<file path="config.mk">
export PLATFORM = ihp-sg13g2
export DESIGN_NAME = pipeline_ctrl
export DESIGN_NICKNAME = d
export VERILOG_FILES = /design/src/rtl/cpu_pkg.sv /design/src/rtl/opcode_decoder.sv /design/src/rtl/pipeline_ctrl.sv
export SDC_FILE = /design/constraint.sdc
export NUM_CORES = 1
export LEC_CHECK = 0
export BUFFER_PORTS_ARGS = -buffer_cell sg13g2_buf_4
export CORE_MARGIN = 20
export CORE_UTILIZATION = 53
export CTS_CLUSTER_DIAMETER = 200
export DETAILED_ROUTE_END_ITERATION = 8
export PLACE_DENSITY = 0.81
export SETUP_SLACK_MARGIN = 0.2
export SLEW_MARGIN = 20
export SYNTH_ARGS = -nofsm -noshare
export SYNTH_HDL_FRONTEND = slang
export SYNTH_HIERARCHICAL = 1
export SYNTH_SLANG_ARGS = --single-unit
</file>
<file path="constraint.sdc">
create_clock -name clk -period 1.79 [get_ports clk]
set_input_delay 0.2685 -clock clk [delete_from_list [all_inputs] [get_ports clk]]
set_output_delay 0.2685 -clock clk [all_outputs]
set_load 0.02 [all_outputs]
</file>
<file path="src/rtl/cpu_pkg.sv">
// Shared opcode, ALU-function and FSM encodings for the pipeline controller.
// Also defines the control bundle produced by the opcode decoder.
package cpu_pkg;

    localparam logic [3:0] OP_NOP  = 4'h0;
    localparam logic [3:0] OP_ADD  = 4'h1;
    localparam logic [3:0] OP_SUB  = 4'h2;
    localparam logic [3:0] OP_AND  = 4'h3;
    localparam logic [3:0] OP_OR   = 4'h4;
    localparam logic [3:0] OP_ADDI = 4'h5;
    localparam logic [3:0] OP_LD   = 4'h6;
    localparam logic [3:0] OP_ST   = 4'h7;
    localparam logic [3:0] OP_BR   = 4'h8;
    localparam logic [3:0] OP_HALT = 4'hF;

    localparam logic [1:0] ALU_ADD = 2'b00;
    localparam logic [1:0] ALU_SUB = 2'b01;
    localparam logic [1:0] ALU_AND = 2'b10;
    localparam logic [1:0] ALU_OR  = 2'b11;

    typedef enum logic [2:0] {
        ST_IDLE   = 3'd0,
        ST_RUN    = 3'd1,
        ST_BRANCH = 3'd2,
        ST_STALL  = 3'd3,
        ST_DRAIN  = 3'd4,
        ST_HALTED = 3'd5
    } state_t;

    typedef struct packed {
        logic       regWrite;
        logic       memWrite;
        logic       memToReg;
        logic       immediate;
        logic       branch;
        logic       halt;
        logic       isLoad;
        logic       useSrc2;
        logic       active;
        logic [1:0] aluFunc;
    } ctrl_t;

endpackage

</file>
<file path="src/rtl/opcode_decoder.sv">
// Pure combinational decode of a 4-bit opcode into the control bundle.
// Unknown opcodes fall through to an all-zero bundle, i.e. a NOP.
module opcode_decoder
    import cpu_pkg::*;
(
    input  logic [3:0] opcode,
    output ctrl_t      ctrl
);

    // Table lookup: one arm per defined opcode
    always_comb begin
        ctrl = '0;
        unique case (1'b1)
            (opcode == OP_ADD): begin
                ctrl.regWrite = 1'b1;
                ctrl.useSrc2  = 1'b1;
                ctrl.active   = 1'b1;
                ctrl.aluFunc  = ALU_ADD;
            end
            (opcode == OP_SUB): begin
                ctrl.regWrite = 1'b1;
                ctrl.useSrc2  = 1'b1;
                ctrl.active   = 1'b1;
                ctrl.aluFunc  = ALU_SUB;
            end
            (opcode == OP_AND): begin
                ctrl.regWrite = 1'b1;
                ctrl.useSrc2  = 1'b1;
                ctrl.active   = 1'b1;
                ctrl.aluFunc  = ALU_AND;
            end
            (opcode == OP_OR): begin
                ctrl.regWrite = 1'b1;
                ctrl.useSrc2  = 1'b1;
                ctrl.active   = 1'b1;
                ctrl.aluFunc  = ALU_OR;
            end
            (opcode == OP_ADDI): begin
                ctrl.regWrite  = 1'b1;
                ctrl.immediate = 1'b1;
                ctrl.active    = 1'b1;
            end
            (opcode == OP_LD): begin
                ctrl.regWrite  = 1'b1;
                ctrl.memToReg  = 1'b1;
                ctrl.immediate = 1'b1;
                ctrl.isLoad    = 1'b1;
                ctrl.active    = 1'b1;
            end
            (opcode == OP_ST): begin
                ctrl.memWrite  = 1'b1;
                ctrl.immediate = 1'b1;
                ctrl.useSrc2   = 1'b1;
                ctrl.active    = 1'b1;
            end
            (opcode == OP_BR): begin
                ctrl.branch = 1'b1;
                ctrl.active = 1'b1;
            end
            (opcode == OP_HALT): begin
                ctrl.halt = 1'b1;
            end
            default: ctrl = '0;
        endcase
    end

endmodule

</file>
<file path="src/rtl/pipeline_ctrl.sv">
// Issue-control FSM: decode, load-use stall, forwarding, branch flush,
// halt drain and retired-instruction counting for a short in-order pipe.
module pipeline_ctrl
    import cpu_pkg::*;
#(
    parameter int DRAIN_CYCLES = 3
) (
    input  logic        clk,
    input  logic        reset,
    input  logic        start,
    input  logic [3:0]  opcodeDP,
    input  logic [3:0]  srcAddD1,
    input  logic [3:0]  srcAddD2,
    input  logic [3:0]  destAddD,
    output logic        enable,
    output logic        branchC,
    output logic        flushC,
    output logic        RegWriteC,
    output logic        MemWriteC,
    output logic        MemToRegC,
    output logic        immediateC,
    output logic        forwardC,
    output logic [1:0]  alufuncC,
    output logic        busy,
    output logic        halted,
    output logic [15:0] retired
);

    localparam int CW = (DRAIN_CYCLES > 1) ? $clog2(DRAIN_CYCLES) : 1;
    localparam logic [CW-1:0] DRAIN_LOAD = CW'(DRAIN_CYCLES - 1);

    state_t        state;
    ctrl_t         ctrl;
    logic [CW-1:0] drainCnt;
    logic          ldE;
    logic          fwdValid;
    logic [3:0]    dstE;
    logic          src1Hit;
    logic          src2Hit;
    logic          loadUse;
    logic          fwdHit;

    opcode_decoder uDecoder (
        .opcode (opcodeDP),
        .ctrl   (ctrl)
    );

    // Hazard compare against the last issued instruction
    always_comb begin
        src1Hit = (dstE == srcAddD1);
        src2Hit = (dstE == srcAddD2);
        loadUse = ldE && (src1Hit || (ctrl.useSrc2 && src2Hit));
        fwdHit  = fwdValid && (src1Hit || src2Hit);
    end

    // Datapath controls from current state and decoded opcode.
    // A load-use hit in RUN freezes the front end; the bubble
    // itself is flushed out during the following STALL cycle.
    always_comb begin
        enable     = 1'b0;
        branchC    = 1'b0;
        flushC     = 1'b0;
        RegWriteC  = 1'b0;
        MemWriteC  = 1'b0;
        MemToRegC  = 1'b0;
        immediateC = 1'b0;
        forwardC   = 1'b0;
        alufuncC   = ALU_ADD;
        unique case (state)
            ST_RUN: begin
                if (!loadUse && !ctrl.halt) begin
                    enable     = 1'b1;
                    branchC    = ctrl.branch;
                    RegWriteC  = ctrl.regWrite;
                    MemWriteC  = ctrl.memWrite;
                    MemToRegC  = ctrl.memToReg;
                    immediateC = ctrl.immediate;
                    forwardC   = fwdHit;
                    alufuncC   = ctrl.aluFunc;
                end
            end
            ST_BRANCH: begin
                enable = 1'b1;
                flushC = 1'b1;
            end
            ST_STALL: begin
                flushC = 1'b1;
            end
            default: begin
            end
        endcase
        busy   = (state == ST_RUN) || (state == ST_BRANCH) ||
                 (state == ST_STALL) || (state == ST_DRAIN);
        halted = (state == ST_HALTED);
    end

    // State, drain counter, hazard tracking and retire counter
    always_ff @(posedge clk or posedge reset) begin
        if (reset) begin
            state    <= ST_IDLE;
            drainCnt <= '0;
            retired  <= '0;
            ldE      <= 1'b0;
            fwdValid <= 1'b0;
            dstE     <= '0;
        end else begin
            ldE      <= 1'b0;
            fwdValid <= 1'b0;
            unique case (state)
                ST_IDLE: begin
                    if (start) state <= ST_RUN;
                end
                ST_RUN: begin
                    if (loadUse) begin
                        state <= ST_STALL;
                    end else if (ctrl.halt) begin
                        state    <= ST_DRAIN;
                        drainCnt <= DRAIN_LOAD;
                    end else begin
                        if (ctrl.branch) state <= ST_BRANCH;
                        if (ctrl.active) retired <= retired + 16'd1;
                        ldE      <= ctrl.isLoad;
                        fwdValid <= ctrl.regWrite && !ctrl.isLoad;
                        dstE     <= destAddD;
                    end
                end
                ST_BRANCH: state <= ST_RUN;
                ST_STALL:  state <= ST_RUN;
                ST_DRAIN: begin
                    if (drainCnt == '0) state <= ST_HALTED;
                    else drainCnt <= drainCnt - 1'b1;
                end
                ST_HALTED: state <= ST_HALTED;
                default:   state <= ST_IDLE;
            endcase
        end
    end

endmodule

</file>
==> summary.txt, run 1 <==
Clock network
  – CTS tree: built
  – Clock sink count: 27
  – Max clock buf depth: 2
  – CTS H-tree lvls: 2
  – Worst-path clk slew: 0.05 ns
  – Root Buffer: buf_4
  – Clock latency on the worst-skew pair: 0.20 ns
  – CTS Buf Count: 5

Synthesis
  – Top cell type's share of synthesized area: 0.481
  – Top cell type by total area after synthesis: dfrbpq_1
  – Syn Area/Cell: 17.3 um2
  – Seq/Total Area, Yosys: 0.481
  – Most area-consuming cells after synthesis: dfrbpq_1 (48%), xnor2_1 (9.5%), xor2_1 (4.7%)
  – Top FF cell, synth: dfrbpq_1
  – Synth Instances: 159
  – Count leader, synth: dfrbpq_1
  – Flops & latches, synth: 27
  – Yosys warns: 4
  – Synth Cell Area: 2750 um2
  – Most frequent cells after synthesis: dfrbpq_1 (27), xnor2_1 (18), nor2_1 (13), inv_1 (12), nand2_1 (12)
  – Syn Nets: 178
  – Number of distinct library cells after synthesis: 29

Layout
  – Area grow syn2layout: 37.4%
  – ANT cells: 0
  – Fin nets: 255
  – Post-layout util: 0.777
  – Share of layout cells above drive strength 1: 0.328

Status
  – Status: complete, no violations

Global route
  – Initial antenna violation count: 0
  – Gr ovfl total: 0
  – Largest net degree at the start of global routing: 9
  – First-pass GRT wire length: 8.41 mm
  – Overall routing resource usage: 0.0620
  – Vias in the first global route: 1,266

Timing
  – Slew Viols, Final: 0
  – Final period util: 0.866
  – Max-fanout violation count: 0
  – Final WS setup: 0.240 ns
  – Max_slew headroom: 0.906
  – Clk_skew: 0.00519 ns
  – Aggregate negative setup slack: 0 ns
  – RSZ-0062 raised after global routing: true
  – Setup Viol. Count Final: 0
  – Peak Freq: 645 MHz
  – Tightest Pin Transition: 0.237 ns
  – Min Tclk post-route: 1.55 ns
  – Hold Fails Final Rpt: 0
  – Worst hold slack: 0.259 ns

Worst setup path
  – Reg2reg end: retired[14]
  – CP max FO: 7
  – R2R depth: 11
  – Slowest CP cell: a221oi_1
  – R2R Setup Slk: 0.26 ns
  – Critical path's most frequent cell: buf_1
  – Worst R2R Start: dstE[0]
  – Slowest stage delay, CP: 0.20 ns
  – CP required: 1.87 ns
  – Critical path cell sequence: buf_16 -> nor2b_2 -> a21o_1 -> a21oi_2 -> and2_2 -> a221oi_1 -> buf_1 -> buf_1 -> buf_1 -> buf_1 -> buf_2 -> buf_8 -> nand4_1 -> xnor2_1
  – CP Launch Type: input pin
  – Critical path arrival: 1.63 ns
  – CP bufs+invs: 7
  – Critical setup path kind: input pin to flip-flop
  – Critical Path End Type: flip-flop
  – CP top delay family: buffers and inverters

Run
  – Max Cap Viol: 0

Die
  – Die area: 12,600 um2
  – Die H: 112 um
  – Initial Utilization: 0.566
  – Boundary Pins: 47
  – Die width: 112 um
  – Core Area: 4870 um2
  – Rows: 18
  – Tapcell count: 0

Route
  – Routed wl Metal3: 2.34 mm
  – Vias per inst: 5.83
  – DR vias: 1,371
  – WL/cell: 25.3 um
  – WL Metal4: 267 um
  – Residual DRC count: 0
  – Drt pass-1 iters: 4
  – Detail Route Antenna Nets: 0
  – Final WL: 5.94 mm
  – WL Metal2: 3.33 mm
  – 1st-iter DRT viols: 138

Power
  – Clock power share: 0.107
  – Max VDD drop: 5020 uV
  – Logic pwr share: 0.368
  – PwrDens: 582 nW/um2
  – Switch share: 0.282
  – Cell Int Power: 1.58 mW
  – Net Switching: 0.620 mW
  – LEAKAGE: 101 nW
  – Register share of total power: 0.525

Placed design
  – Final GP Congestion: 0.543
  – Dpl ws: 0.0747 ns
  – IO buf count: 46
  – DP HPWL: 4.39 mm

Hold path
  – Hold wc startpoint: destAddD[0]
  – HP Class: input pin to flip-flop
  – WHS Endpoint: dstE[0]
  – Hold path depth: 2
## cell families after synthesis
family | share of synthesized area
muxes | 0.0330
xor gates and xnor gates | 0.142
DFF | 0.481
and+or+nand+nor | 0.239
buffers and inverters | 0.0501
AOI/OAI and AO/OA | 0.0554
## worst reg2reg max path, stage by stage, from the launching register on
cell      delay (ns)
dfrbpq_2        0.21
xor2_1          0.13
nor4_2          0.08
a221oi_1        0.23
buf_1           0.13
buf_1           0.08
buf_1           0.08
buf_1           0.07
buf_2           0.08
buf_8           0.08
nand4_1         0.11
xnor2_1         0.12
## layer usage
layer   part of all wire  track usage  vias up
Metal2              0.56        0.171      635
Metal1                 -            -      705
Metal3              0.39       0.0881       31
Metal5                 0            0        -
Metal4             0.045            0        0
## power by group through the flow
stage,registers (mW),clock network (mW),logic (mW)
2_1_floorplan,1.16,0,0.404
3_3_place_gp,1.15,0,0.610
3_5_place_dp,1.16,0,0.632
4_1_cts,1.15,0.236,0.664
5_1_grt,1.17,0.257,0.868
6_report,1.16,0.235,0.809
## flip-flops by register name, indices dropped and copies added, names as in the netlist
| signal | cells |
|---|---|
| drainCnt | 2 |
| dstE | 4 |
| ldE | 1 |
| state | 3 |
| fwdValid | 1 |
| retired | 16 |
## worst max-delay path by stage
| stage | slack (ns) | startpoint | cells past startpoint | endpoint |
|---|---|---|---|---|
| global route | 0.12 | dstE[1] | 11 | retired[14] |
| floorplan | 0.30 | opcodeDP[2] | 10 | forwardC |
| CTS | 0.20 | opcodeDP[2] | 10 | MemWriteC |
| global placement | 0.09 | opcodeDP[0] | 9 | retired[2] |
| finish | 0.24 | opcodeDP[2] | 14 | retired[14] |
| detailed placement | 0.07 | opcodeDP[0] | 9 | retired[2] |
## area by class of cell
cell class / count / area (um2)
repair buffers: 75 / 982
clock inverters: 1 / 5.44
clock buffers: 5 / 72.6
inverters: 12 / 65.3
flip-flops and latches: 27 / 1330
multi-input cells: 115 / 1330
fillers: 198 / 1090
## cell usage in the layout, fill, tap and decap left out, types with 7 or more instances in the layout
master    count
nand2_1      12
inv_1        13
xor2_1        9
buf_4        48
dfrbpq_1     23
nor3_1        7
nand4_1       7
buf_1        23
nor2_2        9
xnor2_1      18
## metrics by stage
step	power, mW	instances	instance area, um2
6_report	2.20	235	3780
4_1_cts	2.05	221	3540
3_3_place_gp	1.76	209	3420
3_5_place_dp	1.79	209	3420
2_1_floorplan	1.57	159	2750
5_1_grt	2.30	235	3780
## timing repair
item / in CTS / in global routing
endpoints found under the hold margin: 0 / 0
hold buffers: 0 / 0
pin swaps: 1 / 13
setup buffers: 6 / 14
endpoints found under the setup margin: 5 / 21
resized for setup: 0 / 26
gates cloned: 0 / 0
Note: power is estimated with default switching activity, not from simulation.
==> inputs of run 2 (changes only) <==
--- a/config.mk
+++ b/config.mk
@@ -5,12 +5,13 @@
 export SDC_FILE = /design/constraint.sdc
 export NUM_CORES = 1
 export LEC_CHECK = 0
-export BUFFER_PORTS_ARGS = -buffer_cell sg13g2_buf_4
 export CORE_MARGIN = 20
-export CORE_UTILIZATION = 53
+export CORE_UTILIZATION = 60
 export CTS_CLUSTER_DIAMETER = 200
 export DETAILED_ROUTE_END_ITERATION = 8
-export PLACE_DENSITY = 0.81
+export DONT_BUFFER_PORTS = 1
+export PLACE_DENSITY = 0.79
+export REMOVE_ABC_BUFFERS = 1
 export SETUP_SLACK_MARGIN = 0.2
 export SLEW_MARGIN = 20
 export SYNTH_ARGS = -nofsm -noshare
==> summary.txt, run 2 (synthesized netlist as in run 1, its figures left out) <==
Global route
  – Gr ovfl total: 0 (unchanged)
  – Initial antenna violation count: 0 (unchanged)
  – First-pass GRT wire length: 7.07 mm (-16%)
  – Vias in the first global route: 1,118 (-12%)
  – Largest net degree at the start of global routing: 9 (unchanged)
  – Overall routing resource usage: 0.0570 (-0.00501)

Placed design
  – Dpl ws: 0.142 ns (+0.0677 ns)
  – Cells after DPL: 170 (-19%)
  – IO buf count: 0 (-100%)
  – DP HPWL: 3.74 mm (-15%)
  – Final GP Congestion: 0.588 (+8.4%)
  – Placed Area: 2810 um2 (-18%)

Power
  – Clock power share: 0.092 (-0.015)
  – Net Switching: 0.513 mW (-17%)
  – Max VDD drop: 6180 uV (+23%)
  – Register share of total power: 0.645 (+0.120)
  – LEAKAGE: 98.8 nW (-2.3%)
  – Logic pwr share: 0.263 (-0.105)
  – Switch share: 0.278 (-0.00348)
  – PwrDens: 622 nW/um2 (+7.0%)
  – Total Power: 1.84 mW (-16%)
  – Cell Int Power: 1.33 mW (-16%)

Layout
  – Share of layout cells above drive strength 1: 0.146 (-0.182)
  – Top reg by flops: retired
  – ANT cells: 0 (unchanged)
  – Post-route insts no fill: 185 (-21%)
  – Most common cell after layout, fill and taps aside: dfrbpq_1
  – Fin area: 2960 um2 (-22%)
  – Most frequent cells in the layout: dfrbpq_1 (23), xnor2_1 (18), buf_2 (15)
  – Fin nets: 205 (-20%)
  – Biggest regs: retired: 16 flops, dstE: 4 flops, state: 3 flops
  – Area grow syn2layout: 7.58%
  – Max FFs per register: 16 (unchanged)

Die
  – Initial Utilization: 0.637 (+0.0718)
  – Die area: 11,600 um2 (-7.6%)
  – Tapcell count: 0 (unchanged)
  – Die H: 108 um (-3.9%)
  – Rows: 17 (-1)
  – Boundary Pins: 47 (unchanged)
  – Core Area: 4320 um2 (-11%)
  – Die width: 108 um (-3.9%)

Timing
  – Min Tclk post-route: 1.48 ns (-0.0676 ns)
  – Max-fanout violation count: 0 (unchanged)
  – Aggregate negative setup slack: 0 ns (unchanged)
  – RSZ-0062 raised after global routing: true
  – Hold Fails Final Rpt: 0 (unchanged)
  – Final period util: 0.828 (-0.0378)
  – Slew Viols, Final: 0 (unchanged)
  – Tightest Pin Transition: 0.263 ns (+0.0260 ns)
  – Final WS setup: 0.307 ns (+0.0676 ns)
  – Clk_skew: 0.00967 ns (+0.00449 ns)
  – Setup Viol. Count Final: 0 (unchanged)
  – Peak Freq: 674 MHz (+4.6%)
  – Max_slew headroom: 0.895 (-0.0104)

Run
  – Max Cap Viol: 0 (unchanged)

Worst setup path
  – Critical setup path kind: flip-flop to output pin
  – CP required: 1.52 ns (-0.35 ns)
  – CP max FO: 8 (+1)
  – CP Launch Type: flip-flop
  – Critical Path End Type: output pin
  – Critical path arrival: 1.21 ns (-0.42 ns)

Clock network
  – Clock sink count: 27 (unchanged)
  – Max clock buf depth: 2 (unchanged)
  – Worst-path clk slew: 0.08 ns (+0.03 ns)
  – CTS tree: built
  – Hold_buf cts: 0 (unchanged)
  – CTS Buf Count: 5 (unchanged)
  – Root Buffer: buf_2
  – CTS H-tree lvls: 2 (unchanged)
  – Clock latency on the worst-skew pair: 0.20 ns (about the same)

Route
  – Drt pass-1 iters: 4 (unchanged)
  – Residual DRC count: 0 (unchanged)
  – DR vias: 1,139 (-17%)
  – WL/cell: 24.9 um (-1.5%)
  – 1st-iter DRT viols: 48 (-65%)
  – Detail Route Antenna Nets: 0 (unchanged)
  – Final WL: 4.60 mm (-22%)
  – Vias per inst: 6.16 (+5.5%)

Hold path
  – HP Class: input pin to flip-flop

Status
  – Status: complete, no violations
==> run 2: cell type report <==
type                            count  area [um2]
Timing Repair Buffer               25         223
Clock buffer                        5        45.4
Clock inverter                      1        5.44
Multi-Input combinational cell    115        1290
Fill cell                         210        1360
Inverter                           12        65.3
Sequential cell                    27        1330
==> run 2: routing by layer <==
layer / vias up / routed length [um] / global-route usage
Metal5: - / 0 / 0
Metal4: 0 / 31 / 0
Metal1: 606 / - / -
Metal2: 519 / 2600 / 0.147
Metal3: 14 / 1970 / 0.0881
==> run 2: repair_timing <==
| action | in CTS | in global routing |
|---|---|---|
| setup buffers | 2 | 7 |
| pin swaps | 3 | 7 |
| resized for setup | 1 | 6 |
| setup endpoints to repair | 5 | 16 |
| gates cloned | 0 | 0 |
==> run 2: through the flow <==
step	util	hold slack, ns
finish	0.686	0.190
global route	0.686	0.167
CTS	0.666	0.180
detailed placement	0.651	0.302
global placement	0.651	0.300
floorplan	-	0.285
==> run 2: path summary, 6_finish.rpt <==
path	startpoint	to	slack, ns	cells past startpoint
setup / recovery	state[2]	forwardC	0.31	7
hold / removal	destAddD[0]	dstE[0]	0.19	1
setup reg to reg	dstE[3]	retired[6]	0.45	9
hold reg to reg	drainCnt[1]	drainCnt[1]	0.33	2
max in group asynchronous	reset	dstE[3]	1.17	2
min in group asynchronous	reset	retired[2]	0.34	1
==> run 2: power by group through the flow <==
| stage | sequential (mW) | clock [mW] | combinational [mW] |
|---|---|---|---|
| final | 1.19 | 0.169 | 0.485 |
| after floorplan | 1.16 | 0 | 0.337 |
| after CTS | 1.18 | 0.174 | 0.443 |
| after detailed placement | 1.20 | 0 | 0.433 |
| after global routing | 1.20 | 0.197 | 0.533 |
| after global placement | 1.19 | 0 | 0.412 |
==> run 2: critical path, cell delays in order, from the launching register on <==
cell and delay [ns]:
dfrbpq_1 0.25, nor2_1 0.14, nand2_1 0.11, a221oi_1 0.15, nand2b_2 0.09, buf_4 0.10
nor2_1 0.06, buf_2 0.11
==> inputs of run 3 (changes only) <==
--- a/config.mk
+++ b/config.mk
@@ -6,11 +6,11 @@
 export NUM_CORES = 1
 export LEC_CHECK = 0
 export CORE_MARGIN = 20
-export CORE_UTILIZATION = 60
+export CORE_UTILIZATION = 56
 export CTS_CLUSTER_DIAMETER = 200
 export DETAILED_ROUTE_END_ITERATION = 8
 export DONT_BUFFER_PORTS = 1
-export PLACE_DENSITY = 0.79
+export PLACE_DENSITY = 0.77
 export REMOVE_ABC_BUFFERS = 1
 export SETUP_SLACK_MARGIN = 0.2
 export SLEW_MARGIN = 20
==> constraint.sdc (replaced) <==
create_clock -name clk -period 1.3 [get_ports clk]
set_input_delay 0.195 -clock clk [delete_from_list [all_inputs] [get_ports clk]]
set_output_delay 0.195 -clock clk [all_outputs]
set_load 0.02 [all_outputs]
==> summary.txt, run 3 (synthesized netlist as in run 1, its figures left out) <==
Status
  – Status: finished, violations left
  – Violated checks: negative setup slack

Worst setup path
  – Reg2reg end: retired[14]
  – Critical setup path kind: flip-flop to output pin
  – Slowest stage delay, CP: 0.23 ns (-0.02 ns)
  – Slowest CP cell: a221oi_1
  – CP bufs+invs: 2 (unchanged)
  – CP Launch Type: flip-flop
  – R2R Setup Slk: -0.04 ns (-0.49 ns)
  – Worst R2R Start: dstE[1]
  – Critical path arrival: 1.23 ns (+0.02 ns)
  – CP top delay family: simple AND/OR/NAND/NOR gates
  – CP required: 1.11 ns (-0.41 ns)
  – CP max FO: 3 (-5)
  – R2R depth: 9 (unchanged)
  – Critical Path End Type: output pin
  – Critical path cell sequence: xor2_1 -> nor4_2 -> a221oi_1 -> nand2b_2 -> buf_2 -> nor2_2 -> buf_8

Global route
  – GRT Metal4 Usage: 0 (unchanged)
  – Initial antenna violation count: 0 (unchanged)
  – Gr ovfl total: 0 (unchanged)
  – First-pass GRT wire length: 8.86 mm (+25%)
  – Largest net degree at the start of global routing: 9 (unchanged)
  – GR Layer Usage Metal3: 0.0919 (+0.00379)
  – Vias in the first global route: 1,267 (+13%)
  – Overall routing resource usage: 0.0669 (+0.00985)
  – GR peak layer: Metal2
  – Metal2 Use GR: 0.188 (+0.0407)

Clock network
  – Clock sink count: 27 (unchanged)
  – Max clock buf depth: 2 (unchanged)
  – Hold_buf cts: 0 (unchanged)
  – Worst-path clk slew: 0.05 ns (-0.03 ns)
  – CTS Buf Count: 5 (unchanged)
  – Root Buffer: buf_4
  – CTS H-tree lvls: 2 (unchanged)
  – Clock latency on the worst-skew pair: 0.19 ns (about the same)
  – CTS tree: built

Route
  – Vias per inst: 6.18 (+0.33%)
  – WL/cell: 27.8 um (+12%)
  – 1st-iter DRT viols: 79 (+65%)
  – Drt pass-1 iters: 4 (unchanged)
  – DR vias: 1,291 (+13%)
  – Final WL: 5.81 mm (+26%)
  – Detail Route Antenna Nets: 0 (unchanged)
  – Residual DRC count: 0 (unchanged)

Placed design
  – Final GP Congestion: 0.526 (-11%)
  – Placed Area: 2980 um2 (+6.0%)
  – DP HPWL: 4.26 mm (+14%)
  – IO buf count: 0 (unchanged)

Die
  – Die H: 110 um (+2.2%)
  – Core Area: 4470 um2 (+3.6%)
  – Die width: 110 um (+2.2%)
  – Tapcell count: 0 (unchanged)
  – Rows: 17 (unchanged)
  – Die area: 12,100 um2 (+4.5%)
  – Initial Utilization: 0.615 (-0.0220)
  – Boundary Pins: 47 (unchanged)

Hold path
  – Hold wc startpoint: destAddD[0]
  – Hold path depth: 1 (unchanged)
  – WHS Endpoint: dstE[0]
  – HP Class: input pin to flip-flop

Layout
  – ANT cells: 0 (unchanged)
  – Area grow syn2layout: 21.3%
  – Top reg by flops: retired
  – Share of layout cells above drive strength 1: 0.263 (+0.117)
  – Biggest regs: retired: 16 flops, dstE: 4 flops, state: 3 flops
  – Fin nets: 229 (+12%)
  – Max FFs per register: 16 (unchanged)
  – Most frequent cells in the layout: buf_1 (29), dfrbpq_1 (23), xnor2_1 (18)
  – Fin area: 3340 um2 (+13%)
  – Most common cell after layout, fill and taps aside: buf_1
  – Post-layout util: 0.746 (+0.0607)

Timing
  – Setup Viol. Count Final: 20 (+20)
  – Peak Freq: 703 MHz
  – Tightest Pin Transition: 0.240 ns (-0.0223 ns)
  – RSZ-0062 raised after global routing: true
  – Max_slew headroom: 0.904 (+0.00890)
  – Slew Viols, Final: 0 (unchanged)
  – Final period util: 1.09
  – Hold Fails Final Rpt: 0 (unchanged)
  – Min Tclk post-route: 1.42 ns
  – Aggregate negative setup slack: -1.15 ns (-1.15 ns)
  – Max-fanout violation count: 0 (unchanged)
  – Clk_skew: 0.00354 ns (-0.00613 ns)
  – Final WS setup: -0.122 ns (-0.429 ns)

Power
  – Max VDD drop: 9710 uV (+57%)
  – LEAKAGE: 94.0 nW (-4.8%)
  – PwrDens: 878 nW/um2 (+41%)
  – Total Power: 2.93 mW (+59%)

Run
  – Max Cap Viol: 0 (unchanged)
[run 3: changes by cell type in the layout (fill, tap and decap cells not counted), moves of 3 or more]
cell and delta:
buf_1 +16, buf_2 -3, buf_4 +5, buf_8 +6
nand2_1 -9, nand2_2 +9, nor2_1 -9, nor2_2 +9
[run 3: where the power goes]
| group | internal [mW] | switching, mW |
|---|---|---|
| Clock | 0.145 | 0.167 |
| Combinational | 0.524 | 0.570 |
| Sequential | 1.42 | 0.101 |
| Total | 2.09 | 0.838 |
[run 3: timing repair]
action	CTS	global route
setup buffers	7	4
gates cloned	0	0
pin swaps	11	1
resized for setup	38	3
endpoints found under the setup margin	34	36
endpoints found under the hold margin	0	0
[run 3: how the worst max path moves through the flow]
stage | startpoint | endpoint | cells past startpoint
after floorplan | opcodeDP[2] | MemToRegC | 7
final | dstE[1] | forwardC | 7
after global placement | opcodeDP[0] | retired[6] | 9
after CTS | dstE[0] | forwardC | 7
after global routing | state[1] | forwardC | 7
after detailed placement | opcodeDP[0] | retired[6] | 9
[run 3: cell type report]
class	instances	area, um2
Multi-Input combinational cell	115	1370
Sequential cell	27	1330
Fill cell	190	1130
Timing Repair Buffer	49	499
Clock buffer	5	72.6
Inverter	12	65.3
Clock inverter	1	5.44
[run 3: metal layers]
layer   up-vias  routed length, um
Metal1      653                  -
Metal2      592               3240
Metal3       46               2260
Metal4        0                313
Metal5        -                  0
[run 3: through the flow]
| stage | cells | setup WS (ns) | hold slack, ns |
|---|---|---|---|
| global placement | 192 | -0.0523 | 0.304 |
| floorplan | 154 | -0.257 | 0.285 |
| finish | 209 | -0.122 | 0.130 |
| global route | 209 | -0.204 | 0.118 |
| detailed placement | 192 | -0.0513 | 0.302 |
| CTS | 205 | -0.0478 | 0.125 |
